**config.mk**
```make
export PLATFORM = asap7
export DESIGN_NAME = alu
export DESIGN_NICKNAME = d
export VERILOG_FILES = /design/src/rtl/alu.sv
export SDC_FILE = /design/constraint.sdc
export NUM_CORES = 1
export LEC_CHECK = 0
export ABC_AREA = 1
export BUFFER_PORTS_ARGS = -buffer_cell BUFx2_ASAP7_75t_R
export CELL_PAD_IN_SITES_DETAIL_PLACEMENT = 1
export CELL_PAD_IN_SITES_GLOBAL_PLACEMENT = 1
export CORE_MARGIN = 1
export CORE_UTILIZATION = 52
export CORNER = TC
export DETAILED_ROUTE_END_ITERATION = 12
export PLACE_DENSITY = 0.94
export SETUP_SLACK_MARGIN = 10.0
export SYNTH_ARGS = -nofsm -noshare
export SYNTH_HDL_FRONTEND = slang
export SYNTH_SLANG_ARGS = --single-unit
```
**constraint.sdc**
```tcl
# times in ps, capacitances in fF
create_clock -name clk -period 900 [get_ports clk]
set_input_delay 90 -clock clk [delete_from_list [all_inputs] [get_ports clk]]
set_output_delay 90 -clock clk [all_outputs]
set_load 5 [all_outputs]
```
**src/rtl/alu.sv**
```systemverilog
// 32-bit RV32 ALU with registered result and branch-compare flag.
// Optional CSR ops (codes 1001-1011) enabled by defining ALU_CSR_OPS_EN.
module alu (
  input  logic        clk,
  input  logic        reset,
  input  logic [6:0]  ALUctl,
  input  logic [31:0] A,
  input  logic [31:0] B,
  output logic [31:0] ALUOut,
  output logic        Branch_Enable
);

  logic [31:0] res;
  logic        br;
  logic        lt_s;
  logic        lt_u;
  logic        eq;
  logic [4:0]  shamt;

  assign lt_s  = $signed(A) < $signed(B);
  assign lt_u  = A < B;
  assign eq    = A == B;
  assign shamt = B[4:0];

  always_comb begin
    res = '0;
    unique case (ALUctl[3:0])
      4'b0000: res = A & B;
      4'b0001: res = A | B;
      4'b0010: res = A + B;
      4'b0110: res = A - B;
      4'b1000: res = A ^ B;
      4'b0100: res = A << shamt;
      4'b0011: res = A >> shamt;
      4'b0101: res = 32'($signed(A) >>> shamt);
      4'b0111: res = {31'd0, lt_s};
      4'b1100: res = {31'd0, lt_u};
`ifdef ALU_CSR_OPS_EN
      4'b1001: res = A;
      4'b1010: res = A | B;
      4'b1011: res = (~A) & B;
`endif
      default: res = '0;
    endcase
  end

  always_comb begin
    br = 1'b0;
    unique case (ALUctl[6:4])
      3'b001:  br = eq;
      3'b010:  br = ~eq;
      3'b011:  br = lt_s;
      3'b100:  br = ~lt_s;
      3'b101:  br = lt_u;
      3'b110:  br = ~lt_u;
      default: br = 1'b0;
    endcase
  end

  always_ff @(posedge clk) begin
    if (reset) begin
      ALUOut        <= '0;
      Branch_Enable <= 1'b0;
    end else begin
      ALUOut        <= res;
      Branch_Enable <= br;
    end
  end

endmodule

```
# Yosys cells after proc, flatten, opt, wreduce, memory -nomap -nowiden

Index checks and enable logic that the tools add are counted.

Word-level logic and storage cells: 34
Flip-flop bits (word level): 33

$lt $le $gt $ge: 2
Equal/unequal tests: 16
Mux-type cells: 2
Reduce and logical (&&, ||, !) cells: 1
Bitwise operators: 6
$add $sub $neg: 2
Shifts and indexed selects: 3

Operators by type and width:

| operator                                            | number |
|---|---|
| case mux 32 bit (10 select lines)                   | 1 |
| < comparator 32 bit                                 | 2 |
| adder 32 bit                                        | 1 |
| bitwise AND 32 bit                                  | 1 |
| equality test 32 bit                                | 1 |
| bitwise OR 32 bit                                   | 1 |
| left shift 32 x 5 -> 32 bit                         | 1 |
| >> shifter 32 x 5 -> 32 bit                         | 1 |
| >>> shifter 32 x 5 -> 32 bit                        | 1 |
| subtractor 32 bit                                   | 1 |
| XOR 32 bit                                          | 1 |
| equality test 4 x 3 -> 1 bit, second input constant | 4 |
| equality test 3 bit, second input constant          | 3 |
| equality test 4 x 2 -> 1 bit, second input constant | 2 |
| equality test 4 bit, second input constant          | 2 |
| equality test 3 x 2 -> 1 bit, second input constant | 2 |
| case mux 1 bit (6 select lines)                     | 1 |
| equality test 4 x 1 -> 1 bit, second input constant | 1 |
| logical NOT 4 bit                                   | 1 |
| equality test 3 x 1 -> 1 bit, second input constant | 1 |
| NOT 1 bit                                           | 3 |

# Logic depth before layout (Yosys ltp)

Gate-level depths: netlist of the first run.

Depth in word-level cells: 3
Gate-level depth with buffers: 16
Mapped depth without buffers: 15

# Worst setup path before layout of the first run

No wires, ideal clock.

Path kind: input to register
Start point: input port A[16]
End point: register ALUOut[31]
Arrival time: 458.4 ps
Library setup time: 21.5 ps
Stages on the path: 15
Setup slack: 420.1 ps
Path through: BUFx3 XNOR2x2 NAND2x1 NOR2x1 AND2x2 NAND2x1 AOI21x1 OA211x2 NOR2x1 FAx1 AOI221x1 AND2x2 NAND2x1 NOR3x1 AOI21x1

Word-level cells in the longest chain between the ends: 2
Elaborated cells between the ends (all ways): 6
Those cells by class: 2 x add/sub; 3 x shift; 1 x mux

RTL lines:

| item                                            | RTL line | source |
|---|---|---|
| start, declared                                 | 7        | `input logic [31:0] A,` |
| subtractor 32 bit, or another cell as far along | 31       | `4'b0110: res = A - B;` |
| case mux 32 bit (10 select lines) (*)           | 27       | `unique case (ALUctl[3:0])` |
| end signal, assigned                            | 65       | `ALUOut <= res;` |
| end, declared                                   | 9        | `output logic [31:0] ALUOut,` |

Mark *: on every way between the ends. The rest lies on a longest branch, timed or not.
A chain may end at the register's enable or synchronous reset.

# Worst setup path in the final report of the first run

Start point: input port B[2]
End point: register ALUOut[31]

Word-level cells in the longest chain between the ends: 2
Elaborated cells between the ends (all ways): 6
Those cells by class: 2 x add/sub; 3 x shift; 1 x mux

RTL lines:

| item                                            | RTL line | source |
|---|---|---|
| start, declared                                 | 8        | `input logic [31:0] B,` |
| subtractor 32 bit, or another cell as far along | 31       |  |
| case mux 32 bit (10 select lines) (*)           | 27       |  |

Marks and branches as above.

==> results of run 1 <==
-- through the flow --
step	cells	power [uW]	hold slack, ps	worst slack, ps
after floorplan	1975	267	99.9	420
after global placement	2130	301	120	330
after detailed placement	2130	307	123	315
after CTS	2137	341	54.6	376
after global routing	2137	354	55.1	351
final	2137	345	55.5	354
-- path summary, 6_finish.rpt --
check | from | endpoint | slack, ps | cells past startpoint
hold / removal | reset | Branch_Enable | 56 | 3
setup / recovery | B[2] | ALUOut[31] | 354 | 15
-- cell families after synthesis --
group | after synthesis | synth area share [%]
AOI/OAI and AO/OA | 821 | 46.3
and+or+nand+nor | 721 | 33.9
buffers and inverters | 335 | 9.70
xor gates and xnor gates | 59 | 4.75
DFF | 33 | 4.83
adders and majority gates | 6 | 0.505
-- final cells by class --
cell class / count / area, um2
fillers: 3032 / 175
multi-input cells: 1607 / 170
inverters: 230 / 10.3
flip-flops and latches: 33 / 9.62
repair buffers: 116 / 8.62
well taps: 144 / 4.20
clock buffers: 6 / 0.714
clock inverters: 1 / 0.0729
-- where the power goes --
part           internal, uW  total, uW  switching (uW)  leakage, uW
combinational          81.6        264             182        0.150
sequential             46.6       47.3           0.730      0.00731
clock                  15.2       34.1            18.9     0.000981
-- worst max-delay path: stages --
cell and delay [ps]:
BUFx2 50, INVx3 62, NAND2x1 46, AO21x1 32
AOI21x1 23, OAI21x1 31, AOI21x1 25, OA211x2 38
NOR2x1 16, FAx1 51, AOI221x1 27, AND2x2 34
NAND2x1 15, NOR3x1 16, AOI21x1 13
-- cells in the mapped netlist, drive strengths merged, types with 17 or more instances --
cell    instances
NAND3          20
INV           230
BUF           105
NAND2         332
XOR2           28
OAI21         244
NOR2          222
AO21          158
AND2           69
XNOR2          31
AOI21         326
OA21           48
NOR3           17
DFFHQN         33
AND3           31
-- layer usage --
metal | vias to the layer above | GRT usage, %
M1 | 6592 | -
M2 | 10200 | 38.8
M3 | 1720 | 37.0
M4 | 228 | 5.68
M5 | 2 | 5.08
M6 | 2 | 0.149
M7 | - | 0.0244
-- flip-flops by register name (all words and copies together), names as in the netlist --
signal	count
ALUOut	32
Branch_Enable	1
==> metrics.md, run 1 <==
| Metric | Value |
|---|---|
| Hold-fix buffers at CTS | 0 |
| Die width | 21.6 um |
| Proportion of layout cells with a drive suffix above 1 | 18.0% |
| Hold Violations, Final | 0 |
| CORE AREA | 379 um2 |
| Critical path class | primary input to register |
| Max Cap Viol | 0 |
| Wire length per cell | 3.27 um |
| RePlAce Congestion | 0.676 |
| # IOs | 106 |
| Area Overhead vs Synth | 2.33% |
| Power per cell area | 1700 nW/um2 |
| Placed wire-length estimate | 5870 um |
| Worst hold path type | primary input to register |
| Total nets after synthesis | 2051 |
| First-pass GRT wire length | 10100 um |
| Crit path required time | 944 ps |
| Maximum VDD drop | 721 uV |
| Synth Register Bits | 33 |
| Slew headroom | 14.9% |
| DR top layer | M7 |
| M2 wire length | 2150 um |
| Crit start category | primary input |
| Max Buffers Root-to-Sink | 2 |
| H-tree depth | 2 |
| Leakage | 0.158 uW |
| Most common flop cell mapped by yosys | DFFHQNx1 |
| Final core utilization | 53.8% |
| Antenna diodes | 0 |
| Worst-margin pin slew | 272 ps |
| Post-synthesis async set-or-reset flop share | 0% |
| Post-CTS sizing | 0 |
| Cell taking the most area after synthesis | AOI21x1 |
| Unrepaired setup endpoints after global routing | no |
| Vias/cell | 8.77 |
| Fmax | 1830 MHz |
| Post-Layout Inst Area | 204 um2 |
| Die ar. | 465 um2 |
| CP max FO | 30 |
| Vias in the first global route | 16.9k |
| Finish-stage setup viols | 0 |
| Via count | 18.7k |
| Mean Syn Cell Area | 0.101 um2 |
| Num CTS Buffers | 5 |
| Syn. warnings | 1 |
| Sequential share of the synthesized area | 4.83% |
| CTS tree | built |
| Sink Count | 33 |
| Buffers on Ports | 105 |
| Most frequent cells in the layout | AOI21x1 (326), NAND2x1 (317), OAI21x1 (244), INVx1 (216), NOR2x1 (209) |
| Largest net degree at the start of global routing | 68 |
| Most common cell after layout, fill and taps aside | AOI21x1 |
| Mapped Cells | 1975 |
| Yosys cell types | 42 |
| M4 wire len | 1100 um |
| WL M3 | 3420 um |
| Postcts setup bufs | 0 |
| Post-Route WL | 6980 um |
| Fin crit share | 60.7% |
| Final ANT Viol Nets | 0 |
| DRC viols | 0 |
| Row count | 72 |
| Post-Syn Area | 199 um2 |
| Critical Path Sink Type | register |
| Crit path time final | 546 ps |
| Synth top area share | 19.1% |
| Final setup TNS | 0 ps |
| Fin nets | 2069 |
| Root Buffer | BUFx4 |
| DR pass1 iterations | 4 |
| Total grt overflow | 0 |
| Dominant cells by area after synthesis | AOI21x1 (19%), OAI21x1 (14%), NAND2x1 (14%), NOR2x1 (9.2%), AO21x1 (6.9%) |
| Worst-path clk slew | 24 ps |
| Status | finished, final reports clean |
| Worst Path Arrival | 590 ps |
| Final Max Slew Viols | 0 |
| All-layer global routing usage | 17.9% |
| Die H | 21.6 um |
| Placed inst area | 203 um2 |
| Initial Util | 52.5% |
| DRT iter0 DRCs | 346 |
(Power assumes the default switching activity.)
==> inputs of run 2 (changes only) <==
--- a/config.mk
+++ b/config.mk
@@ -10,10 +10,10 @@
 export CELL_PAD_IN_SITES_DETAIL_PLACEMENT = 1
 export CELL_PAD_IN_SITES_GLOBAL_PLACEMENT = 1
 export CORE_MARGIN = 1
-export CORE_UTILIZATION = 52
+export CORE_UTILIZATION = 48
 export CORNER = TC
 export DETAILED_ROUTE_END_ITERATION = 12
-export PLACE_DENSITY = 0.94
+export PLACE_DENSITY = 0.89
 export SETUP_SLACK_MARGIN = 10.0
 export SYNTH_ARGS = -nofsm -noshare
 export SYNTH_HDL_FRONTEND = slang
==> constraint.sdc (replaced) <==
# times in ps, capacitances in fF
create_clock -name clk -period 560 [get_ports clk]
set_input_delay 56 -clock clk [delete_from_list [all_inputs] [get_ports clk]]
set_output_delay 56 -clock clk [all_outputs]
set_load 5 [all_outputs]
==> run 2 against run 1 <==
Sequential share of layout area about the same; die area increased by 7.5%; setup slack got worse by 230 ps; flip-flop and latch count unchanged; largest power group unchanged; critical path depth unchanged; highest routed layer unchanged; global-route usage decreased by 1.2 points; clock power increased by 58%; combinational power increased by 61%; non-clock buffer count increased by 9; core utilization decreased by 4.0 points; sequential power increased by 61%.
==> metrics.md, run 2 (same netlist as run 1, synthesis figures left out) <==
| Metric | Value |
|---|---|
| Status | finished, final reports clean (unchanged) |
| Worst path slowest cell | XNOR2x2 (was INVx3) |
| RePlAce Congestion | 0.706 (was 0.676) |
| CTS tree | built (unchanged) |
| Leakage | 0.159 uW (was 0.158 uW) |
| Num CTS Buffers | 5 (unchanged) |
| Largest Register | ALUOut (unchanged) |
| Worst hold path type | primary input to register (unchanged) |
| Crit path required time | 606 ps (was 944 ps) |
| Sink Count | 33 (unchanged) |
| Row count | 75 (was 72) |
| Post-CTS sizing | 0 (unchanged) |
| Max Buffers Root-to-Sink | 2 (unchanged) |
| DR pass1 iterations | 7 (was 4) |
| Final setup TNS | 0 ps (unchanged) |
| Via count | 18.6k (was 18.7k) |
| CP max FO | 8 (was 30) |
| Crit path time final | 434 ps |
| Worst Path Arrival | 480 ps (was 590 ps) |
| Initial Util | 48.4% (was 52.5%) |
| Postcts setup bufs | 0 (unchanged) |
| Die H | 22.4 um (was 21.6 um) |
| Max incr delay on CP | 58 ps (was 62 ps) |
| CORE AREA | 411 um2 (was 379 um2) |
| Vias in the first global route | 16.5k (was 16.9k) |
| Placed wire-length estimate | 6080 um (was 5870 um) |
| Post-Route WL | 7090 um (was 6980 um) |
| Critical-path cell list | BUFx2 -> XNOR2x2 -> NAND2x1 -> NOR2x1 -> AND2x2 -> OAI21x1 -> AOI21x1 -> OA211x2 -> NOR2x1 -> FAx1 -> AOI221x1 -> AND2x2 -> NAND2x1 -> NOR3x1 -> AOI21x1 (was BUFx2 -> INVx3 -> NAND2x1 -> AO21x1 -> AOI21x1 -> OAI21x1 -> AOI21x1 -> OA211x2 -> NOR2x1 -> FAx1 -> AOI221x1 -> AND2x2 -> NAND2x1 -> NOR3x1 -> AOI21x1) |
| Root Buffer | BUFx4 (unchanged) |
| Final core utilization | 49.8% (was 53.8%) |
| Critical path launch point | A[10] (was B[2]) |
| Die width | 22.4 um (was 21.6 um) |
| Final ANT Viol Nets | 0 (unchanged) |
| All-layer global routing usage | 16.7% (was 17.9%) |
| First-pass GRT wire length | 10200 um (was 10100 um) |
| Unrepaired setup endpoints after global routing | no (unchanged) |
| Placed inst area | 204 um2 (was 203 um2) |
| Critical path class | primary input to register (unchanged) |
| Antenna diodes | 0 (unchanged) |
| Post-Layout Inst Area | 205 um2 (was 204 um2) |
| Buffers on Ports | 105 (unchanged) |
| Fmax | 2300 MHz |
| Hold_sp | reset (unchanged) |
| Largest net degree at the start of global routing | 67 (was 68) |
| Critical Path Sink Type | register (unchanged) |
| Max Cap Viol | 0 (unchanged) |
| Fin crit share | 77.6% |
| Area Overhead vs Synth | 2.86% (was 2.33%) |
| Slew headroom | 14.6% (was 14.9%) |
| H-tree depth | 2 (unchanged) |
| Proportion of layout cells with a drive suffix above 1 | 18.4% (was 18.0%) |
| Fin nets | 2078 (was 2069) |
| Maximum VDD drop | 1290 uV (was 721 uV) |
| Worst-path clk slew | 29 ps (was 24 ps) |
| Final Max Slew Viols | 0 (unchanged) |
| Fillcell total | 3217 (was 3032) |
| DRC viols | 0 (unchanged) |
| Most common cell after layout, fill and taps aside | AOI21x1 (unchanged) |
| Hold Violations, Final | 0 (unchanged) |
| Crit start category | primary input (unchanged) |
| Die ar. | 500 um2 (was 465 um2) |
| Max reg flops | 32 (unchanged) |
| Total grt overflow | 0 (unchanged) |
| Wire length per cell | 3.29 um (was 3.27 um) |
| Final Hold Slack | 15.0 ps (was 55.5 ps) |
| Worst-margin pin slew | 273 ps (was 272 ps) |
| Biggest regs | ALUOut x32, Branch_Enable x1 (unchanged) |
| Hold-fix buffers at CTS | 0 (unchanged) |
| # IOs | 106 (unchanged) |
| Most frequent cells in the layout | AOI21x1 (326), NAND2x1 (317), OAI21x1 (244), INVx1 (216), NOR2x1 (209) (unchanged) |
| DRT iter0 DRCs | 352 (was 346) |
| Vias/cell | 8.62 (was 8.77) |
| Finish-stage setup viols | 0 (unchanged) |
| Power per cell area | 2710 nW/um2 (was 1700 nW/um2) |
[run 2: changes by cell type in the layout (fill, tap and decap cells not counted), sizes merged]
cell and delta:
BUF +8, INV +2
[run 2: where the power goes]
group	internal (uW)	total, uW	switching [uW]
combinational	132	424	292
sequential	74.8	76.1	1.23
clock	19.0	54.0	35.0
[run 2: cell type report]
cell class / count / area (um2) / share of cell area (%)
well taps: 150 / 4.37 / 2.14
flip-flops and latches: 33 / 9.62 / 4.70
repair buffers: 125 / 9.52 / 4.65
inverters: 230 / 10.3 / 5.05
clock inverters: 3 / 0.262 / 0.128
clock buffers: 5 / 0.510 / 0.249
multi-input cells: 1607 / 170 / 83.1
[run 2: per-stage QoR]
step                instances  setup WS [ps]  power, uW
floorplan                1975            114        429
global placement         2145           75.8        489
detailed placement       2145           71.0        496
CTS                      2153            134        548
global route             2153            115        570
finish                   2153            126        554
[run 2: worst paths after layout]
check,end,slack (ps),cells after the start
worst max-delay path,ALUOut[31],126,15
worst min-delay path,Branch_Enable,15,3
[run 2: per-layer routing]
metal  wire length [um]  vias up  GRT usage (%)
M6                   25        4          0.149
M1                    -     6611              -
M4                 1130      227           5.32
M7                   21        -          0.437
M2                 2160    10100           36.1
M5                  379       14           5.63
M3                 3380     1602           33.7
[run 2: critical path, delay by kind of cell]
family                   cells  cell delay (ps)
AO/OA/AOI/OAI                5              119
buffers and inverters        1               28
AND/OR/NAND/NOR              7              167
adder cells (fa/ha/maj)      1               46
XOR/XNOR                     1               58
==> inputs of run 3 (changes only) <==
--- a/config.mk
+++ b/config.mk
@@ -10,10 +10,10 @@
 export CELL_PAD_IN_SITES_DETAIL_PLACEMENT = 1
 export CELL_PAD_IN_SITES_GLOBAL_PLACEMENT = 1
 export CORE_MARGIN = 1
-export CORE_UTILIZATION = 48
+export CORE_UTILIZATION = 43
 export CORNER = TC
 export DETAILED_ROUTE_END_ITERATION = 12
-export PLACE_DENSITY = 0.89
+export PLACE_DENSITY = 0.84
 export SETUP_SLACK_MARGIN = 10.0
 export SYNTH_ARGS = -nofsm -noshare
 export SYNTH_HDL_FRONTEND = slang
==> constraint.sdc (replaced) <==
# times in ps, capacitances in fF
create_clock -name clk -period 370 [get_ports clk]
set_input_delay 37 -clock clk [delete_from_list [all_inputs] [get_ports clk]]
set_output_delay 37 -clock clk [all_outputs]
set_load 5 [all_outputs]
==> run 3 against run 2 <==
Cell count rose by 15%; flip-flop and latch count did not move; non-clock buffer count rose by 308; hold slack got worse by 3.4 ps; cell area rose by 15%; core utilization rose by 1.5 points; sequential share of layout area fell by 0.60 points; die area rose by 11%; setup slack got worse by 110 ps; critical endpoint unchanged; largest power group unchanged; highest routed layer unchanged.
==> metrics.md, run 3 (same netlist as run 1, synthesis figures left out) <==
| Metric | Value |
|---|---|
| Antenna diodes | 0 (unchanged) |
| Hold Violations, Final | 0 (unchanged) |
| Num CTS Buffers | 5 (unchanged) |
| Fin nets | 2386 (was 2078) |
| WL M3 | 3840 um (was 3380 um) |
| Final Max Slew Viols | 0 (unchanged) |
| Worst-margin pin slew | 199 ps (was 273 ps) |
| Fillcell total | 3625 (was 3217) |
| Leakage | 0.202 uW (was 0.159 uW) |
| Die ar. | 553 um2 (was 500 um2) |
| Area of the multi-input gates | 171 um2 (was 170 um2) |
| Maximum VDD drop | 2150 uV (was 1290 uV) |
| Buffers on Ports | 105 (unchanged) |
| Vias in the first global route | 18.6k (was 16.5k) |
| RePlAce Congestion | 0.694 (was 0.706) |
| Die width | 23.5 um (was 22.4 um) |
| Pre-CTS setup slack | -39.4 ps (was 71.0 ps) |
| Max Cap Viol | 0 (unchanged) |
| Max Buffers Root-to-Sink | 2 (unchanged) |
| Sequential Area | 9.62 um2 (unchanged) |
| Sink Count | 33 (unchanged) |
| Vias/cell | 8.10 (was 8.62) |
| CORE AREA | 458 um2 (was 411 um2) |
| Most common cell after layout, fill and taps aside | AOI21x1 (unchanged) |
| Row count | 79 (was 75) |
| Total grt overflow | 0 (unchanged) |
| Largest net degree at the start of global routing | 67 (unchanged) |
| Via count | 20.0k (was 18.6k) |
| Max reg flops | 32 (unchanged) |
| CTS tree | built (unchanged) |
| CP max FO | 4 (was 8) |
| Wire length per cell | 3.12 um (was 3.29 um) |
| Hold-fix buffers at CTS | 0 (unchanged) |
| All-layer global routing usage | 16.3% (was 16.7%) |
| Unrepaired setup endpoints after global routing | yes (was no) |
| Final ANT Viol Nets | 0 (unchanged) |
| Placed wire-length estimate | 6670 um (was 6080 um) |
| Status | finished, final reports clean (unchanged) |
| H-tree depth | 2 (unchanged) |
| Worst Path Arrival | 394 ps (was 480 ps) |
| Crit path time final | 358 ps |
| # IOs | 106 (unchanged) |
| Biggest regs | ALUOut x32, Branch_Enable x1 (unchanged) |
| Worst-path clk slew | 20 ps (was 29 ps) |
| M4 wire len | 1120 um (was 1130 um) |
| Crit path required time | 406 ps (was 606 ps) |
| Root Buffer | BUFx8 (was BUFx4) |
| M2 wire length | 2420 um (was 2160 um) |
| Post-Route WL | 7710 um (was 7090 um) |
| Initial Util | 43.4% (was 48.4%) |
| Largest Register | ALUOut (unchanged) |
| Hold endpoint | Branch_Enable (unchanged) |
| Critical path class | primary input to register (unchanged) |
| Critical Path Sink Type | register (unchanged) |
| Final WS setup | 12.3 ps (was 126 ps) |
| Slew headroom | 37.9% (was 14.6%) |
| DR pass1 iterations | 4 (was 7) |
| Power per cell area | 4260 nW/um2 (was 2710 nW/um2) |
| Hold_sp | reset (unchanged) |
| Worst hold stages | 3 (unchanged) |
| Most frequent cells in the layout | AOI21x1 (326), BUFx3 (310), NAND2x1 (304), OAI21x1 (244), INVx1 (214) (was AOI21x1 (326), NAND2x1 (317), OAI21x1 (244), INVx1 (216), NOR2x1 (209)) |
| Area Overhead vs Synth | 18.1% (was 2.86%) |
| Die H | 23.5 um (was 22.4 um) |
| Final Hold Slack | 11.6 ps (was 15.0 ps) |
| Worst hold path type | primary input to register (unchanged) |
| DRT iter0 DRCs | 379 (was 352) |
| Crit start category | primary input (unchanged) |
| First-pass GRT wire length | 11100 um (was 10200 um) |
| Proportion of layout cells with a drive suffix above 1 | 30.2% (was 18.4%) |
| DRC viols | 0 (unchanged) |
| Fmax | 2800 MHz |
| Fin crit share | 96.7% |
| Finish-stage setup viols | 0 (unchanged) |
-- run 3: layout make-up --
| class | instances | share of cell area, % |
|---|---|---|
| clock inverter | 2 | 0.0744 |
| clock buffer | 6 | 0.558 |
| timing repair buffer | 433 | 16.0 |
| tap | 158 | 1.96 |
| multi-input combinational | 1607 | 72.9 |
| inverter | 230 | 4.41 |
| sequential | 33 | 4.09 |
-- run 3: critical path: stages --
cell and delay (ps):
BUFx2 19, XNOR2x2 46, NAND2x2 21, NOR2x2 17, AND2x4 24, NAND2x2 12, AOI21x1 14, OA211x2 38
NOR2x1 16, FAx1 49, AOI221x1 24, AND2x2 28, NAND2x1 16, NOR3x1 16, AOI21x1 13
-- run 3: what timing repair did --
item / 4_1_cts / 5_1_grt
resized for setup: 0 / 1
setup endpoints to repair: 0 / 1
setup buffers: 0 / 1
-- run 3: how the worst max path moves through the flow --
stage | from | endpoint
after floorplan | A[26] | ALUOut[31]
after global placement | A[20] | ALUOut[31]
after detailed placement | B[18] | ALUOut[31]
after CTS | B[18] | ALUOut[31]
after global routing | A[20] | ALUOut[31]
final | B[20] | ALUOut[31]
-- run 3: metrics by stage --
step	setup TNS (ps)	util, %	total power (uW)	area (um2)	std cells
6_report	0	51.3	1000	235	2469
4_1_cts	0	51.2	989	235	2468
2_1_floorplan	-55.4	-	657	201	1975
3_5_place_dp	-211	50.9	859	233	2460
3_3_place_gp	-73.8	50.9	842	233	2460
5_1_grt	0	51.3	1020	235	2469
-- run 3: layer usage --
| metal | part of all wire [%] | global-route usage [%] | up-vias |
|---|---|---|---|
| M6 | 0.039 | 0.0111 | 2 |
| M1 | - | - | 7227 |
| M7 | 0.078 | 0.121 | - |
| M2 | 31 | 34.6 | 10900 |
| M3 | 50 | 34.6 | 1655 |
| M4 | 15 | 5.41 | 187 |
| M5 | 4.2 | 4.40 | 4 |
-- run 3: power by group --
part,switching (uW),total [uW],internal (uW),leakage [uW]
combinational,477,754,278,0.193
clock,55.5,131,75.9,0.00211
sequential,2.08,116,114,0.00731
